`config.mk`:
```
export PLATFORM = ihp-sg13g2
export DESIGN_NAME = fetch_ctrl
export DESIGN_NICKNAME = d
export VERILOG_FILES = /design/src/rtl/fetch_pkg.sv /design/src/rtl/fetch_ctrl.sv
export SDC_FILE = /design/constraint.sdc
export NUM_CORES = 1
export LEC_CHECK = 0
export BUFFER_PORTS_ARGS = -buffer_cell sg13g2_buf_2
export CAP_MARGIN = 5
export CORE_MARGIN = 24
export CORE_UTILIZATION = 52
export DETAILED_ROUTE_END_ITERATION = 10
export PLACE_DENSITY = 0.82
export SYNTH_ARGS = -nofsm -noshare
export SYNTH_HDL_FRONTEND = slang
export SYNTH_SLANG_ARGS = --single-unit
```
`constraint.sdc`:
```
create_clock -name clk -period 1.72 [get_ports clk]
set_input_delay 0.086 -clock clk [delete_from_list [all_inputs] [get_ports clk]]
set_output_delay 0.086 -clock clk [all_outputs]
set_load 0.01 [all_outputs]
```
`src/rtl/fetch_pkg.sv`:
```
// Shared definitions for the instruction fetch controller: FSM encoding and PC constants.
package fetch_pkg;

  typedef enum logic [1:0] {
    StIdle = 2'd0,
    StReq  = 2'd1,
    StWait = 2'd2,
    StHold = 2'd3
  } fetch_state_e;

  localparam logic [31:0] RESET_PC_DEFAULT = 32'h0000_3000;
  localparam logic [31:0] PC_INCR          = 32'd4;

endpackage

```
`src/rtl/fetch_ctrl.sv`:
```
// Instruction fetch controller: one outstanding imem request, one-entry decode buffer.
// Optional macro FETCH_CTRL_ALIGN_CHK_EN rejects misaligned redirect targets and flags addr_err.
module fetch_ctrl
  import fetch_pkg::*;
#(
  parameter logic [31:0] RESET_PC = RESET_PC_DEFAULT
) (
  input  logic        clk,
  input  logic        reset_n,
  output logic        imem_req,
  output logic [31:0] imem_addr,
  input  logic        imem_gnt,
  input  logic        imem_rvalid,
  input  logic [31:0] imem_rdata,
  output logic        instr_valid,
  output logic [31:0] instr,
  output logic [31:0] instr_pc,
  input  logic        instr_ready,
  input  logic        redirect,
  input  logic [31:0] redirect_pc,
  output logic        addr_err
);

  fetch_state_e r_state, w_state_nxt;
  logic [31:0]  r_fetch_pc, w_fetch_pc_nxt;
  logic         r_kill, w_kill_nxt;
  logic [31:0]  r_instr, r_instr_pc;
  logic         w_load;
  logic         w_active;
  logic         w_redir;
  logic [31:0]  w_target;

  assign w_active = (r_state != StIdle);

`ifdef FETCH_CTRL_ALIGN_CHK_EN
  logic w_misaligned;
  logic r_addr_err;

  assign w_misaligned = (redirect_pc[1:0] != 2'b00);
  assign w_redir      = redirect && w_active && !w_misaligned;
  assign w_target     = redirect_pc;

  always_ff @(posedge clk or negedge reset_n) begin
    if (!reset_n) begin
      r_addr_err <= 1'b0;
    end else begin
      r_addr_err <= redirect && w_active && w_misaligned;
    end
  end

  assign addr_err = r_addr_err;
`else
  assign w_redir  = redirect && w_active;
  assign w_target = redirect_pc & 32'hFFFF_FFFC;
  assign addr_err = 1'b0;
`endif

  always_ff @(posedge clk or negedge reset_n) begin
    if (!reset_n) begin
      r_state    <= StIdle;
      r_fetch_pc <= RESET_PC;
      r_kill     <= 1'b0;
      r_instr    <= 32'h0;
      r_instr_pc <= 32'h0;
    end else begin
      r_state    <= w_state_nxt;
      r_fetch_pc <= w_fetch_pc_nxt;
      r_kill     <= w_kill_nxt;
      if (w_load) begin
        r_instr    <= imem_rdata;
        r_instr_pc <= r_fetch_pc;
      end
    end
  end

  always_comb begin
    w_state_nxt    = r_state;
    w_fetch_pc_nxt = r_fetch_pc;
    w_kill_nxt     = r_kill;
    w_load         = 1'b0;
    unique case (r_state)
      StIdle: w_state_nxt = StReq;
      StReq: begin
        if (w_redir) w_fetch_pc_nxt = w_target;
        // A granted request for the old address must be dropped when it returns.
        if (imem_gnt) begin
          w_state_nxt = StWait;
          w_kill_nxt  = w_redir;
        end
      end
      StWait: begin
        if (w_redir) w_fetch_pc_nxt = w_target;
        if (imem_rvalid) begin
          if (r_kill || w_redir) begin
            w_kill_nxt  = 1'b0;
            w_state_nxt = StReq;
          end else begin
            w_load         = 1'b1;
            w_fetch_pc_nxt = r_fetch_pc + PC_INCR;
            w_state_nxt    = StHold;
          end
        end else if (w_redir) begin
          w_kill_nxt = 1'b1;
        end
      end
      StHold: begin
        if (w_redir) begin
          w_fetch_pc_nxt = w_target;
          w_state_nxt    = StReq;
        end else if (instr_ready) begin
          w_state_nxt = StReq;
        end
      end
      default: w_state_nxt = StIdle;
    endcase
  end

  assign imem_req    = (r_state == StReq);
  assign imem_addr   = imem_req ? r_fetch_pc : 32'h0;
  assign instr_valid = (r_state == StHold);
  assign instr       = r_instr;
  assign instr_pc    = r_instr_pc;

endmodule

```
# [Yosys cells after proc, flatten, opt, wreduce, memory -nomap -nowiden]
# Index checks and enable logic that the tools add are counted.
[word_totals] regBits=99 input_bits=70 out_inout_bits=99 wordCells=42
[op_classes] n_addsub=1 eq_ne=8 mux=19 n_reduce_logical=9
[ops] op="$mux 32" count=4
[ops] op="$pmux 32 s2" count=1
[ops] op="$add 32x3->32 const B" count=1
[ops] op="$mux 2" count=5
[ops] op="$pmux 2 s4" count=1
[ops] op="$mux 1" count=7
[ops] op="$ne 3x3->1 const B" count=2
[ops] op="$reduce_bool 2->1" count=3
[ops] op="$eq 2x2->1 const B" count=2
[ops] op="$reduce_and 4->1" count=1
[ops] op="$ne 3x1->1 const B" count=1
[ops] op="$reduce_and 3->1" count=1
[ops] op="$eq 2x1->1 const B" count=1
[ops] op="$logic_not 2->1" count=1
[ops] op="$ne 2x1->1 const B" count=1
[ops] op="$ne 2x2->1 const B" count=1
[ops] op="$pmux 1 s2" count=1
[ops] op="$reduce_or 2->1" count=1
[ops] op="$logic_and 1x1->1" count=1
[ops] op="$logic_or 1x1->1" count=1

# [Longest topological paths before layout]
# Gate-level depths: netlist of run 1.
[depth] word_depth=6 ltp_mapped=8 ltp_nobuf=5

# [Worst setup path after synthesis of run 1]
# OpenSTA, ideal clock, no wires.
[synth_path] path_kind="register to register" startpoint="register r_fetch_pc[8]" endpoint="register r_fetch_pc[13]" setup_ns=0.139 arrival_ns=1.105 t_required_ns=1.581 path_slack_ns=0.476 stages_incl_launch_ff=7 path_buffers=1 period_less_slack_ns=1.244 cell_sequence="dfrbpq_1 buf_16 nand4_1 nor3_2 nand4_1 xor2_1 a221oi_1"
[synth_between] elab_chain_cells=4
[synth_lines] element="from (decl)" line_no="fetch_ctrl.sv:25" rtl="logic [31:0] r_fetch_pc, w_fetch_pc_nxt;"
[synth_lines] element="from (signal assigned)" line_no="fetch_ctrl.sv:67" rtl="r_fetch_pc <= w_fetch_pc_nxt;"
[synth_lines] element="$add 32x3->32" line_no="fetch_ctrl.sv:99" rtl="w_fetch_pc_nxt = r_fetch_pc + PC_INCR;"
[synth_lines] element="$mux 32" line_no="fetch_ctrl.sv:94" rtl="if (r_kill || w_redir) begin"
[synth_lines] element="$mux 32" line_no="fetch_ctrl.sv:93" rtl="if (imem_rvalid) begin"
[synth_lines] element="$pmux 32 s2" line_no="fetch_ctrl.sv:81" rtl="unique case (r_state)"
# Every way passes these cells.
# A chain may end at the register's enable or synchronous reset.

# [Worst setup path in the final report of run 1]
[layout_path] startpoint="register r_state[0]" endpoint="output imem_addr[14]"
[layout_between] elab_chain_cells=2
[layout_lines] element="from (decl)" line_no="fetch_ctrl.sv:24" rtl="fetch_state_e r_state, w_state_nxt;"
[layout_lines] element="from (signal assigned)" line_no="fetch_ctrl.sv:60" rtl="r_state <= StIdle;"
[layout_lines] element="from (signal assigned)" line_no="fetch_ctrl.sv:66" rtl="r_state <= w_state_nxt;"
[layout_lines] element="$eq 2x1->1" line_no="fetch_ctrl.sv:118" rtl="assign imem_req = (r_state == StReq);"
[layout_lines] element="$mux 32" line_no="fetch_ctrl.sv:119" rtl="assign imem_addr = imem_req ? r_fetch_pc : 32'h0;"
[layout_lines] element="to (decl)" line_no="fetch_ctrl.sv:11" rtl="output logic [31:0] imem_addr,"
# Every way passes these cells.

==> summary.md, run 1 <==
| Metric | Value |
|---|---|
| Status | complete, but fails checks |
| Failing checks | max-fanout violations |
| Setup crit end kind | output pin |
| Fillers | 730 |
| Worst EP required | between 1.5 and 2 ns |
| Multi-input gate area | 3570 µm² |
| Largest fanout on the critical path | 8 |
| GP Congestion | 0.573 |
| Logic gate share of total power | between 20% and 30% |
| Max Cap Violations | 0 |
| Largest net degree at the start of global routing | 17 |
| Most Frequent Cell on Critical Path | buf_2 |
| Final Cycle Share | 86.8% |
| Unrepaired setup endpoints after global routing | no |
| Grt ovf | 0 |
| Post-route setup TNS | 0 ns |
| Post-CTS Setup Inserts | 0 |
| Fmax | 670 MHz |
| Number of clock sinks | just under 100 |
| Syn. warnings | 1 |
| Tightest Pin Transition | 0.336 ns |
| Layout Utilization | 70.8% |
| Fin. max-slew vios | 0 |
| Via density | 6.10 |
| Syn Inst Count | between 400 and 500 |
| Min Tclk post-route | about 1.5 ns |
| Root Driver | buf_4 |
| Share of the synthesized area in the top cell type | 53.7% |
| Reg-to-reg setup timing slack | 0.24 ns |
| Drt first pass iters | 5 |
| Clock Latency Late Sink | 0.34 ns |
| Seq/Total Area, Yosys | 53.7% |
| Number of buffers created by CTS | 17 |
| Initial antenna violation count | 0 |
| CP cell instances | buf_1 > nor2b_2 > buf_8 > buf_2 > and2_1 > buf_2 |
| Register area | 4850 µm² |
| Share of cells above drive strength 1 | 25.1% |
| H-tree depth | 4 |
| Worst Setup Start Kind | flip-flop |
| Max-fanout violation count | 1 |
| Crit path largest cell delay | 0.27 ns |
| Syn Nets | 565 |
| Internal power | approximately 6.3 mW |
| CTS Buffer Depth | 2 |
| Post-synth top area cell | dfrbpq_1 |
| Metal4 WL | 738 µm |
| Starting Density | 53.4% |
| Fin. Hold Viols | 0 |
| Io pins | 169 |
| ANT cells | 0 |
| DP Wirelength | roughly 17,000 µm |
| Maximum vdd drop | about 16 mV |
| Clock network fraction of total power | 15.4% |
| Pwr dens | 723 nW/µm² |
| First-pass GRT wire length | ~35,000 µm |
| Vias in the first global route | ~4.8k |
| ANT nets after route | 0 |
| Main synth FF type | dfrbpq_1 |
| Area growth syn-to-layout | 32.4% |
| Distinct cell type count after synthesis | 33 |
| Synth Cell Area | approximately 9000 µm² |
| 1st-iter DRT viols | between 200 and 300 |
| Metal3 routed WL | 11,200 µm |
| WL Metal2 | between 10,000 and 15,000 µm |
| Final Skew | approximately 0.0057 ns |
| Die H | 180 µm |
| IO Port Bufs | 165 |
| Max-slew headroom | 86.6% |
| Crit path arrival time | roughly 1.4 ns |
| Seq pwr share | 55.7% |
| Syn avg cell area | 18.2 µm² |
| Detailed-route DRC error count | 0 |
| Synth top area cells | dfrbpq_1 (54%), mux2_1 (10%), o21ai_1 (4.3%) |
| Die W | 180 µm |
| Total Nets Final | 820 |
| Seq cells post-synth | 99 |
| Psw | 2.36 mW |
| Hold Path Class | input port to flip-flop |
| GRT Total Usage | 9.82% |
| Top Layer Used | Metal4 |
| Worst-path clk slew | around 0.040 ns |
| Clock tree from TritonCTS | built |
| Worst setup path class | flip-flop to output pin |
| DIE AREA | 32,300 µm² |
| Overall routed net length | between 20,000 and 25,000 µm |
| CP max stage cell | nor2b_2 |
| Routed vias | 4,645 |
| Tot Pwr | 8.64 mW |
| Switch share | 27.3% |
| Cell Rows | 34 |
| WL/cell | 31.1 µm |
| Number of well taps | 0 |
| Leak | slightly above 400 nW |
| Setup Viol. Count Final | 0 |
| Core ar. | 16,900 µm² |
kinds of logic (layout without fill, tap and decap cells):
family	after synthesis	count (layout)	share of synthesized area, %
and+or+nand+nor	189	189	19.2
muxes	53	53	10.7
xor gates and xnor gates	4	4	0.643
DFF	99	99	53.7
other	1	1	0.0804
buffers and inverters	67	333	6.71
AOI/OAI and AO/OA	82	82	8.99
cells in the final DEF (no fill, tap or decap), types with 5 or more instances in the layout:
cell	n
nand3_1	18
dlygate4sd3_1	64
mux2_1	52
o21ai_1	43
nand4_1	15
buf_1	51
nor3_1	8
inv_1	31
nor2b_1	9
and2_1	41
buf_8	17
and4_1	5
nand3b_1	6
a21o_1	6
a21oi_1	13
nor2_1	16
buf_2	169
dfrbpq_1	99
a22oi_1	17
nand2_1	50
path summary, 6_finish.rpt:
check                               start             to  depth (start not counted)
min                        redirect_pc[2]  r_fetch_pc[2]                          4
max                            r_state[0]  imem_addr[14]                          6
max reg2reg                        r_kill      instr[18]                          6
max in group asynchronous         reset_n   instr_pc[20]                          4
min in group asynchronous         reset_n  r_fetch_pc[6]                          2
min reg2reg                  instr_pc[13]   instr_pc[13]                          2
what timing repair did:
action                                  4_1_cts  5_1_grt
hold buffers                                 64        0
gates resized for setup                       0        1
hold endpoints to repair                     64        0
endpoints found under the setup margin        0       20
registers in the layout, summed over array words and instances (netlist names):
register	flops
r_fetch_pc	32
instr	32
r_kill	1
instr_pc	32
r_state	2
per-stage QoR:
stage	hold WS, ns	worst slack (ns)	std cells	instance area (µm²)
final	0.0357	0.227	761	12000
after CTS	0.0237	0.0667	761	12000
after detailed placement	0.232	0.271	667	10400
after global routing	0.0252	0.0944	761	12000
after global placement	0.232	0.348	667	10400
after floorplan	0.168	0.476	495	9030
power groups by stage:
stage | clock, mW | combinational [mW] | sequential [mW]
floorplan | 0 | 1.37 | 4.75
global placement | 0 | 2.34 | 4.78
detailed placement | 0 | 2.38 | 4.82
CTS | 1.34 | 2.48 | 4.79
global route | 1.43 | 2.72 | 4.90
finish | 1.33 | 2.50 | 4.82
Yosys cell counts (2+ instances only):
master,count
or2_1,2
nand2_1,50
nand3_1,18
xnor2_1,2
mux2_1,52
buf_16,3
xor2_1,2
and4_1,5
dfrbpq_1,99
or4_1,3
nor3_1,8
nand4_1,15
nor2b_1,10
a221oi_1,3
buf_1,33
nand2b_1,4
a21oi_1,13
buf_2,12
and3_1,4
o21ai_1,43
nor4_1,4
and2_1,41
a21o_1,6
inv_1,18
a22oi_1,17
nand3b_1,6
nor2_1,16
critical path, delay by kind of cell, from the launching register on:
kind	cells	cell delay, ns
flip-flops	1	0.19
AND/OR/NAND/NOR	2	0.38
buffers and inverters	4	0.51
per-layer routing:
metal / global-route usage, % / vias up
Metal4: 0.326 / 0
Metal2: 24.3 / 2197
Metal1: - / 2312
Metal5: 0 / -
Metal3: 15.7 / 136
area by class of cell:
class,instances,area share [%]
clock inverter,13,0.592
clock buffer,17,3.28
timing repair buffer,285,24.8
inverter,18,0.819
multi-input combinational,328,29.9
tie,1,0.0607
sequential,99,40.5
Note: power is estimated with default switching activity, not from simulation.
==> inputs of run 2 (changes only) <==
PLACE_DENSITY = 0.86   (was 0.82)
==> run 2 against run 1 <==
The run still ends with max-fanout violations unresolved. Non-clock buffer count fell by 1. Clock power barely moved. Utilization fell by 0.18 points. Sequential power barely moved. Combinational power fell by 2%. Fmax fell by 4.4%. Register-to-register slack improved by 0.03 ns. Die area did not move. Hold slack got worse by 0.021 ns. Wire length fell by 0.33%. Sequential cell count did not move. Clock skew fell by 0.00096 ns.
==> summary.md, run 2 (synthesis results as in run 1) <==
| Metric | Value |
|---|---|
| Status | complete, but fails checks |
| Failing checks | max-fanout violations |
| Detailed-route DRC error count | 0 (unchanged) |
| Cell Rows | 34 (unchanged) |
| Worst Setup Start Kind | flip-flop |
| Switch share | 27.2% (-0.034 points) |
| Area growth syn-to-layout | 32.1% |
| CP Buf/Inv Count | 4 (unchanged) |
| Metal3 routed WL | 11,400 µm (+2.0%) |
| Total Nets Final | 819 (-0.12%) |
| Post-CTS Setup Inserts | 0 (unchanged) |
| Die W | 180 µm (unchanged) |
| Max-slew headroom | 86.1% (-0.47 points) |
| Crit path largest cell delay | 0.25 ns (-0.02 ns) |
| Starting Density | 53.4% (unchanged) |
| Number of clock sinks | 99 (unchanged) |
| Psw | 2.34 mW (-0.64%) |
| Reg2reg start | r_fetch_pc[8] |
| Hold Slack | 0.0148 ns (-0.0210 ns) |
| Overall routed net length | 23,600 µm (-0.33%) |
| Post-route setup TNS | 0 ns (unchanged) |
| Die H | 180 µm (unchanged) |
| Core ar. | 16,900 µm² (unchanged) |
| Io pins | 169 (unchanged) |
| Reg-to-reg setup timing slack | 0.27 ns (+0.03 ns) |
| Fin. Hold Viols | 0 (unchanged) |
| Initial antenna violation count | 0 (unchanged) |
| 1st-iter DRT viols | 294 (+7.7%) |
| R2R cell count | 5 (-1) |
| Logic gate share of total power | 28.6% (-0.3 points) |
| Root Driver | buf_4 |
| Critical Path End | imem_addr[27] |
| CTS Buffer Depth | 2 (unchanged) |
| Setup Viol. Count Final | 0 (unchanged) |
| Clock network fraction of total power | 15.4% (about the same) |
| Internal power | 6.26 mW (-0.47%) |
| CP delay by family, top | buffers and inverters |
| Unrepaired setup endpoints after global routing | no |
| GP Congestion | 0.587 (+2.4%) |
| Tightest Pin Transition | 0.347 ns (+0.0118 ns) |
| Fillers | 728 (-0.27%) |
| Final Cycle Share | 90.8% (+4.0 points) |
| IO Port Bufs | 165 (unchanged) |
| WL Metal2 | 11,400 µm (-3.1%) |
| Hold Path Class | input port to asynchronous set/reset pin |
| CP startpoint | r_state[0] |
| Commonest non-fill, non-tap cells in the layout | buf_2 (166), dfrbpq_1 (99), dlygate4sd3_1 (63), buf_1 (54), mux2_1 (52) |
| WL/cell | 31.1 µm (-0.20%) |
| Number of well taps | 0 (unchanged) |
| Setup crit end kind | output pin |
| Drt first pass iters | 4 (-1) |
| Final Non-Filler Cells | 760 (-0.13%) |
| Clock tree from TritonCTS | built |
| Routed vias | 4,654 (+0.19%) |
| Maximum vdd drop | 8.40 mV (-46%) |
| Fin. max-slew vios | 0 (unchanged) |
| CP max stage cell | nor2b_2 |
| Worst EP required | 1.63 ns (about the same) |
| Final Skew | 0.00471 ns (-0.000964 ns) |
| CP cell instances | buf_1 > nor2b_2 > buf_1 > buf_1 > and2_1 > buf_2 |
| Commonest non-fill, non-tap cell in the layout | buf_2 |
| First-pass GRT wire length | 34,400 µm (-2.6%) |
| Fmax | 641 MHz (-4.4%) |
| Pwr dens | 721 nW/µm² (-0.26%) |
| Max-fanout violation count | 1 (unchanged) |
| Leak | 415 nW (+1.0%) |
| Seq pwr share | 56.0% (+0.3 points) |
| Largest fanout on the critical path | 8 (unchanged) |
| Worst-path clk slew | 0.04 ns (about the same) |
| Metal4 WL | 804 µm (+8.9%) |
| Vias in the first global route | 4,684 (-2.3%) |
| WP depth | 6 (unchanged) |
| Clock Latency Late Sink | 0.34 ns (about the same) |
| Worst r2r dst | r_fetch_pc[13] |
| Min Tclk post-route | 1.56 ns (+0.0682 ns) |
| DP Wirelength | 17,500 µm (+1.1%) |
| Worst setup path class | flip-flop to output pin |
| Largest net degree at the start of global routing | 17 (unchanged) |
| Via density | 6.12 (+0.33%) |
| Most Frequent Cell on Critical Path | buf_1 |
| Grt ovf | 0 (unchanged) |
| Crit path arrival time | 1.48 ns (+0.07 ns) |
| Placed cells | 667 (unchanged) |
| GRT Total Usage | 9.57% (-0.25 points) |
| DIE AREA | 32,300 µm² (unchanged) |
| H-tree depth | 4 (unchanged) |
| Share of cells above drive strength 1 | 24.7% (-0.36 points) |
| ANT nets after route | 0 (unchanged) |
| Number of buffers created by CTS | 17 (unchanged) |
| ANT cells | 0 (unchanged) |
| Max Cap Violations | 0 (unchanged) |
-- run 2: power groups by stage --
stage | clock network (mW) | registers, mW | logic (mW)
floorplan | 0 | 4.75 | 1.37
global placement | 0 | 4.78 | 2.28
detailed placement | 0 | 4.83 | 2.34
CTS | 1.34 | 4.80 | 2.46
global route | 1.43 | 4.90 | 2.67
finish | 1.33 | 4.82 | 2.46
-- run 2: through the flow --
step / util (%) / instance area (µm²) / power [mW] / setup slack (ns)
2_1_floorplan: - / 9030 / 6.12 / 0.476
3_3_place_gp: 61.7 / 10400 / 7.07 / 0.335
3_5_place_dp: 61.7 / 10400 / 7.17 / 0.255
4_1_cts: 70.6 / 11900 / 8.60 / 0.133
5_1_grt: 70.6 / 11900 / 9.00 / 0.0143
6_report: 70.6 / 11900 / 8.60 / 0.159
-- run 2: what timing repair did --
item / 4_1_cts / 5_1_grt
endpoints found under the setup margin: 1 / 0
gates resized for setup: 1 / 0
hold buffers: 63 / 0
endpoints found under the hold margin: 63 / 0
-- run 2: routing by layer --
metal / GRT usage, % / vias to the layer above / part of all wire (%)
Metal4: 0.298 / 0 / 3.4
Metal3: 15.9 / 141 / 48
Metal5: 0 / - / 0
Metal1: - / 2307 / -
Metal2: 22.8 / 2206 / 48
-- run 2: worst min path at each step --
| stage | start | end | slack (ns) | cells after the start |
|---|---|---|---|---|
| after floorplan | redirect_pc[13] | r_fetch_pc[13] | 0.17 | 1 |
| after global placement | redirect_pc[13] | r_fetch_pc[13] | 0.23 | 2 |
| after detailed placement | redirect_pc[13] | r_fetch_pc[13] | 0.24 | 2 |
| after CTS | reset_n | r_fetch_pc[3] | 0.01 | 1 |
| after global routing | reset_n | r_fetch_pc[4] | 0.002 | 1 |
| final | reset_n | r_fetch_pc[4] | 0.01 | 1 |
-- run 2: worst register-to-register path: cells and delay by family, from the launching register on --
| family | cells | stage delay, ns |
|---|---|---|
| XOR/XNOR | 1 | 0.15 |
| flip-flops | 1 | 0.26 |
| AO/OA/AOI/OAI | 1 | 0.13 |
| AND/OR/NAND/NOR | 3 | 0.79 |
-- run 2: area by class of cell --
class | count | area (µm²) | area share [%]
Sequential cell | 99 | 4850 | 40.7
Multi-Input combinational cell | 328 | 3570 | 29.9
Timing Repair Buffer | 284 | 2940 | 24.7
Clock buffer | 17 | 392 | 3.29
Inverter | 18 | 98.0 | 0.821
Clock inverter | 13 | 70.8 | 0.593
Tie cell | 1 | 7.26 | 0.0608
==> inputs of run 3 (changes only) <==
CELL_PAD_IN_SITES_DETAIL_PLACEMENT = 1   (was unset)
CELL_PAD_IN_SITES_GLOBAL_PLACEMENT = 2   (was unset)
CORE_UTILIZATION = 34   (was 52)
==> run 3 against run 2 <==
Combinational power about the same. Clock skew increased by 0.0013 ns. Clock power up 60%. Utilization fell by 23 points. Via count shrank 3.0%. Total power increased by 9.6%. Register-to-register slack worse by 0.04 ns. The flow still finishes with violations (max-fanout violations). Critical path type is now flip-flop to flip-flop. Largest cell class unchanged. Hold slack improved by 0.00093 ns. Wire length rose by 8.4%.
==> summary.md, run 3 (synthesis results as in run 1) <==
| Metric | Value |
|---|---|
| Status | complete, but fails checks |
| Failing checks | max-fanout violations |
| Max Cap Violations | 0 (unchanged) |
| Final Skew | 0.00604 ns (+0.00133 ns) |
| Max-fanout violation count | 1 (unchanged) |
| 1st-iter DRT viols | 272 (-7.5%) |
| Worst Setup Start Kind | flip-flop |
| Commonest non-fill, non-tap cell in the layout | buf_2 |
| WL/cell | 34.0 µm (+9.4%) |
| Routed vias | 4,515 (-3.0%) |
| Starting Density | 35.0% (-18 points) |
| Post-route setup TNS | 0 ns (unchanged) |
| CP startpoint | r_fetch_pc[8] |
| Io pins | 169 (unchanged) |
| Min Tclk post-route | 1.49 ns (-0.0698 ns) |
| Clock Latency Late Sink | 0.30 ns (-0.04 ns) |
| Vias in the first global route | 4,850 (+3.5%) |
| Worst-path clk slew | 0.03 ns (about the same) |
| Fin. Hold Viols | 0 (unchanged) |
| Root Driver | buf_8 |
| Maximum vdd drop | 10.7 mV (+28%) |
| Leak | 886 nW (+110%) |
| Max-slew headroom | 84.9% (-1.3 points) |
| Initial antenna violation count | 0 (unchanged) |
| Overall routed net length | 25,600 µm (+8.4%) |
| Setup crit end kind | flip-flop |
| Placed cells | 666 (-0.15%) |
| GP Congestion | 0.588 (+0.12%) |
| First-pass GRT wire length | 38,000 µm (+11%) |
| Hold Slack | 0.0157 ns (+0.000929 ns) |
| Fillers | 1,699 (+130%) |
| Via density | 6.00 (-2.1%) |
| GRT Total Usage | 7.61% (-2.0 points) |
| DIE AREA | 44,500 µm² (+38%) |
| Share of cells above drive strength 1 | 25.1% (+0.36 points) |
| Crit path arrival time | 1.67 ns (+0.19 ns) |
| Number of well taps | 0 (unchanged) |
| Die H | 211 µm (+17%) |
| Final Non-Filler Cells | 753 (-0.92%) |
| PostCTS Resize Cnt | 0 (-1) |
| Largest net degree at the start of global routing | 17 (unchanged) |
| Post-CTS Setup Inserts | 0 (unchanged) |
| Cell Rows | 42 (+24%) |
| Total Nets Final | 812 (-0.85%) |
| Worst EP required | 1.90 ns (+0.27 ns) |
| Hold depth | 3 |
| Final Cycle Share | 86.7% (-4.1 points) |
| Reg-to-reg setup timing slack | 0.23 ns (-0.04 ns) |
| Unrepaired setup endpoints after global routing | no |
| Grt ovf | 0 (unchanged) |
| DP Wirelength | 19,500 µm (+11%) |
| Area growth syn-to-layout | 34.8% |
| R2R cell count | 5 (unchanged) |
| IO Port Bufs | 165 (unchanged) |
| Largest fanout on the critical path | 8 (unchanged) |
| Reg2reg start | r_fetch_pc[8] |
| Number of buffers created by CTS | 17 (unchanged) |
| Detailed-route DRC error count | 0 (unchanged) |
| Commonest non-fill, non-tap cells in the layout | buf_2 (169), dfrbpq_1 (99), dlygate4sd3_1 (57), mux2_1 (52), buf_1 (51) |
| Fin. max-slew vios | 0 (unchanged) |
| Core ar. | 25,800 µm² (+53%) |
| Worst setup margin | 0.229 ns (+0.0698 ns) |
| Min-delay src | redirect_pc[29] |
| Setup Viol. Count Final | 0 (unchanged) |
| CTS Buffer Depth | 2 (unchanged) |
| Worst Setup Slack post-DPL | 0.248 ns (-0.00702 ns) |
| Die W | 211 µm (+17%) |
| Hold Path Class | input port to flip-flop |
| Tot Pwr | 9.43 mW (+9.6%) |
| Clock tree from TritonCTS | built |
| ANT cells | 0 (unchanged) |
| CTS hold repair buffers | 57 (-9.5%) |
| Fmax | 670 MHz (+4.7%) |
| Number of clock sinks | 99 (unchanged) |
| Worst setup path class | flip-flop to flip-flop |
| Pwr dens | 774 nW/µm² (+7.4%) |
| H-tree depth | 4 (unchanged) |
| ANT nets after route | 0 (unchanged) |
| Drt first pass iters | 4 (unchanged) |
| Tightest Pin Transition | 0.379 ns (+0.0316 ns) |
-- run 3: final cells by class --
| cell class | instances | area, µm² | share of cell area [%] |
|---|---|---|---|
| Sequential cell | 99 | 4850 | 39.8 |
| Multi-Input combinational cell | 328 | 3570 | 29.3 |
| Timing Repair Buffer | 277 | 2830 | 23.3 |
| Clock buffer | 17 | 749 | 6.15 |
| Inverter | 18 | 98.0 | 0.805 |
| Clock inverter | 13 | 70.8 | 0.581 |
| Tie cell | 1 | 7.26 | 0.0596 |
-- run 3: worst paths after layout --
| check | end |
|---|---|
| max reg2reg | r_fetch_pc[12] |
| min | r_fetch_pc[29] |
| min in group asynchronous | instr[2] |
| max in group asynchronous | instr[13] |
| max | r_fetch_pc[12] |
| min reg2reg | instr_pc[13] |
-- run 3: through the flow --
step / area, µm² / util (%)
after floorplan: 9030 / -
after global placement: 10400 / 40.4
after detailed placement: 10400 / 40.4
after CTS: 12200 / 47.1
after global routing: 12200 / 47.1
final: 12200 / 47.1
-- run 3: routing by layer --
metal	global-route usage, %	wire length (µm)
Metal2	18.4	13000
Metal3	12.6	12200
Metal4	0.0294	418
Metal5	0	0
-- run 3: power breakdown --
part / switching [mW] / internal, mW / total [mW]
Combinational: 1.27 / 1.19 / 2.46
Sequential: 0.500 / 4.34 / 4.84
Clock: 0.716 / 1.42 / 2.13
-- run 3: critical path: stages (launching register included) --
cell and delay, ns:
dfrbpq_1 0.27, nand4_1 0.30, nor3_2 0.30, nand4_1 0.22, a221oi_1 0.18, a21o_1 0.10
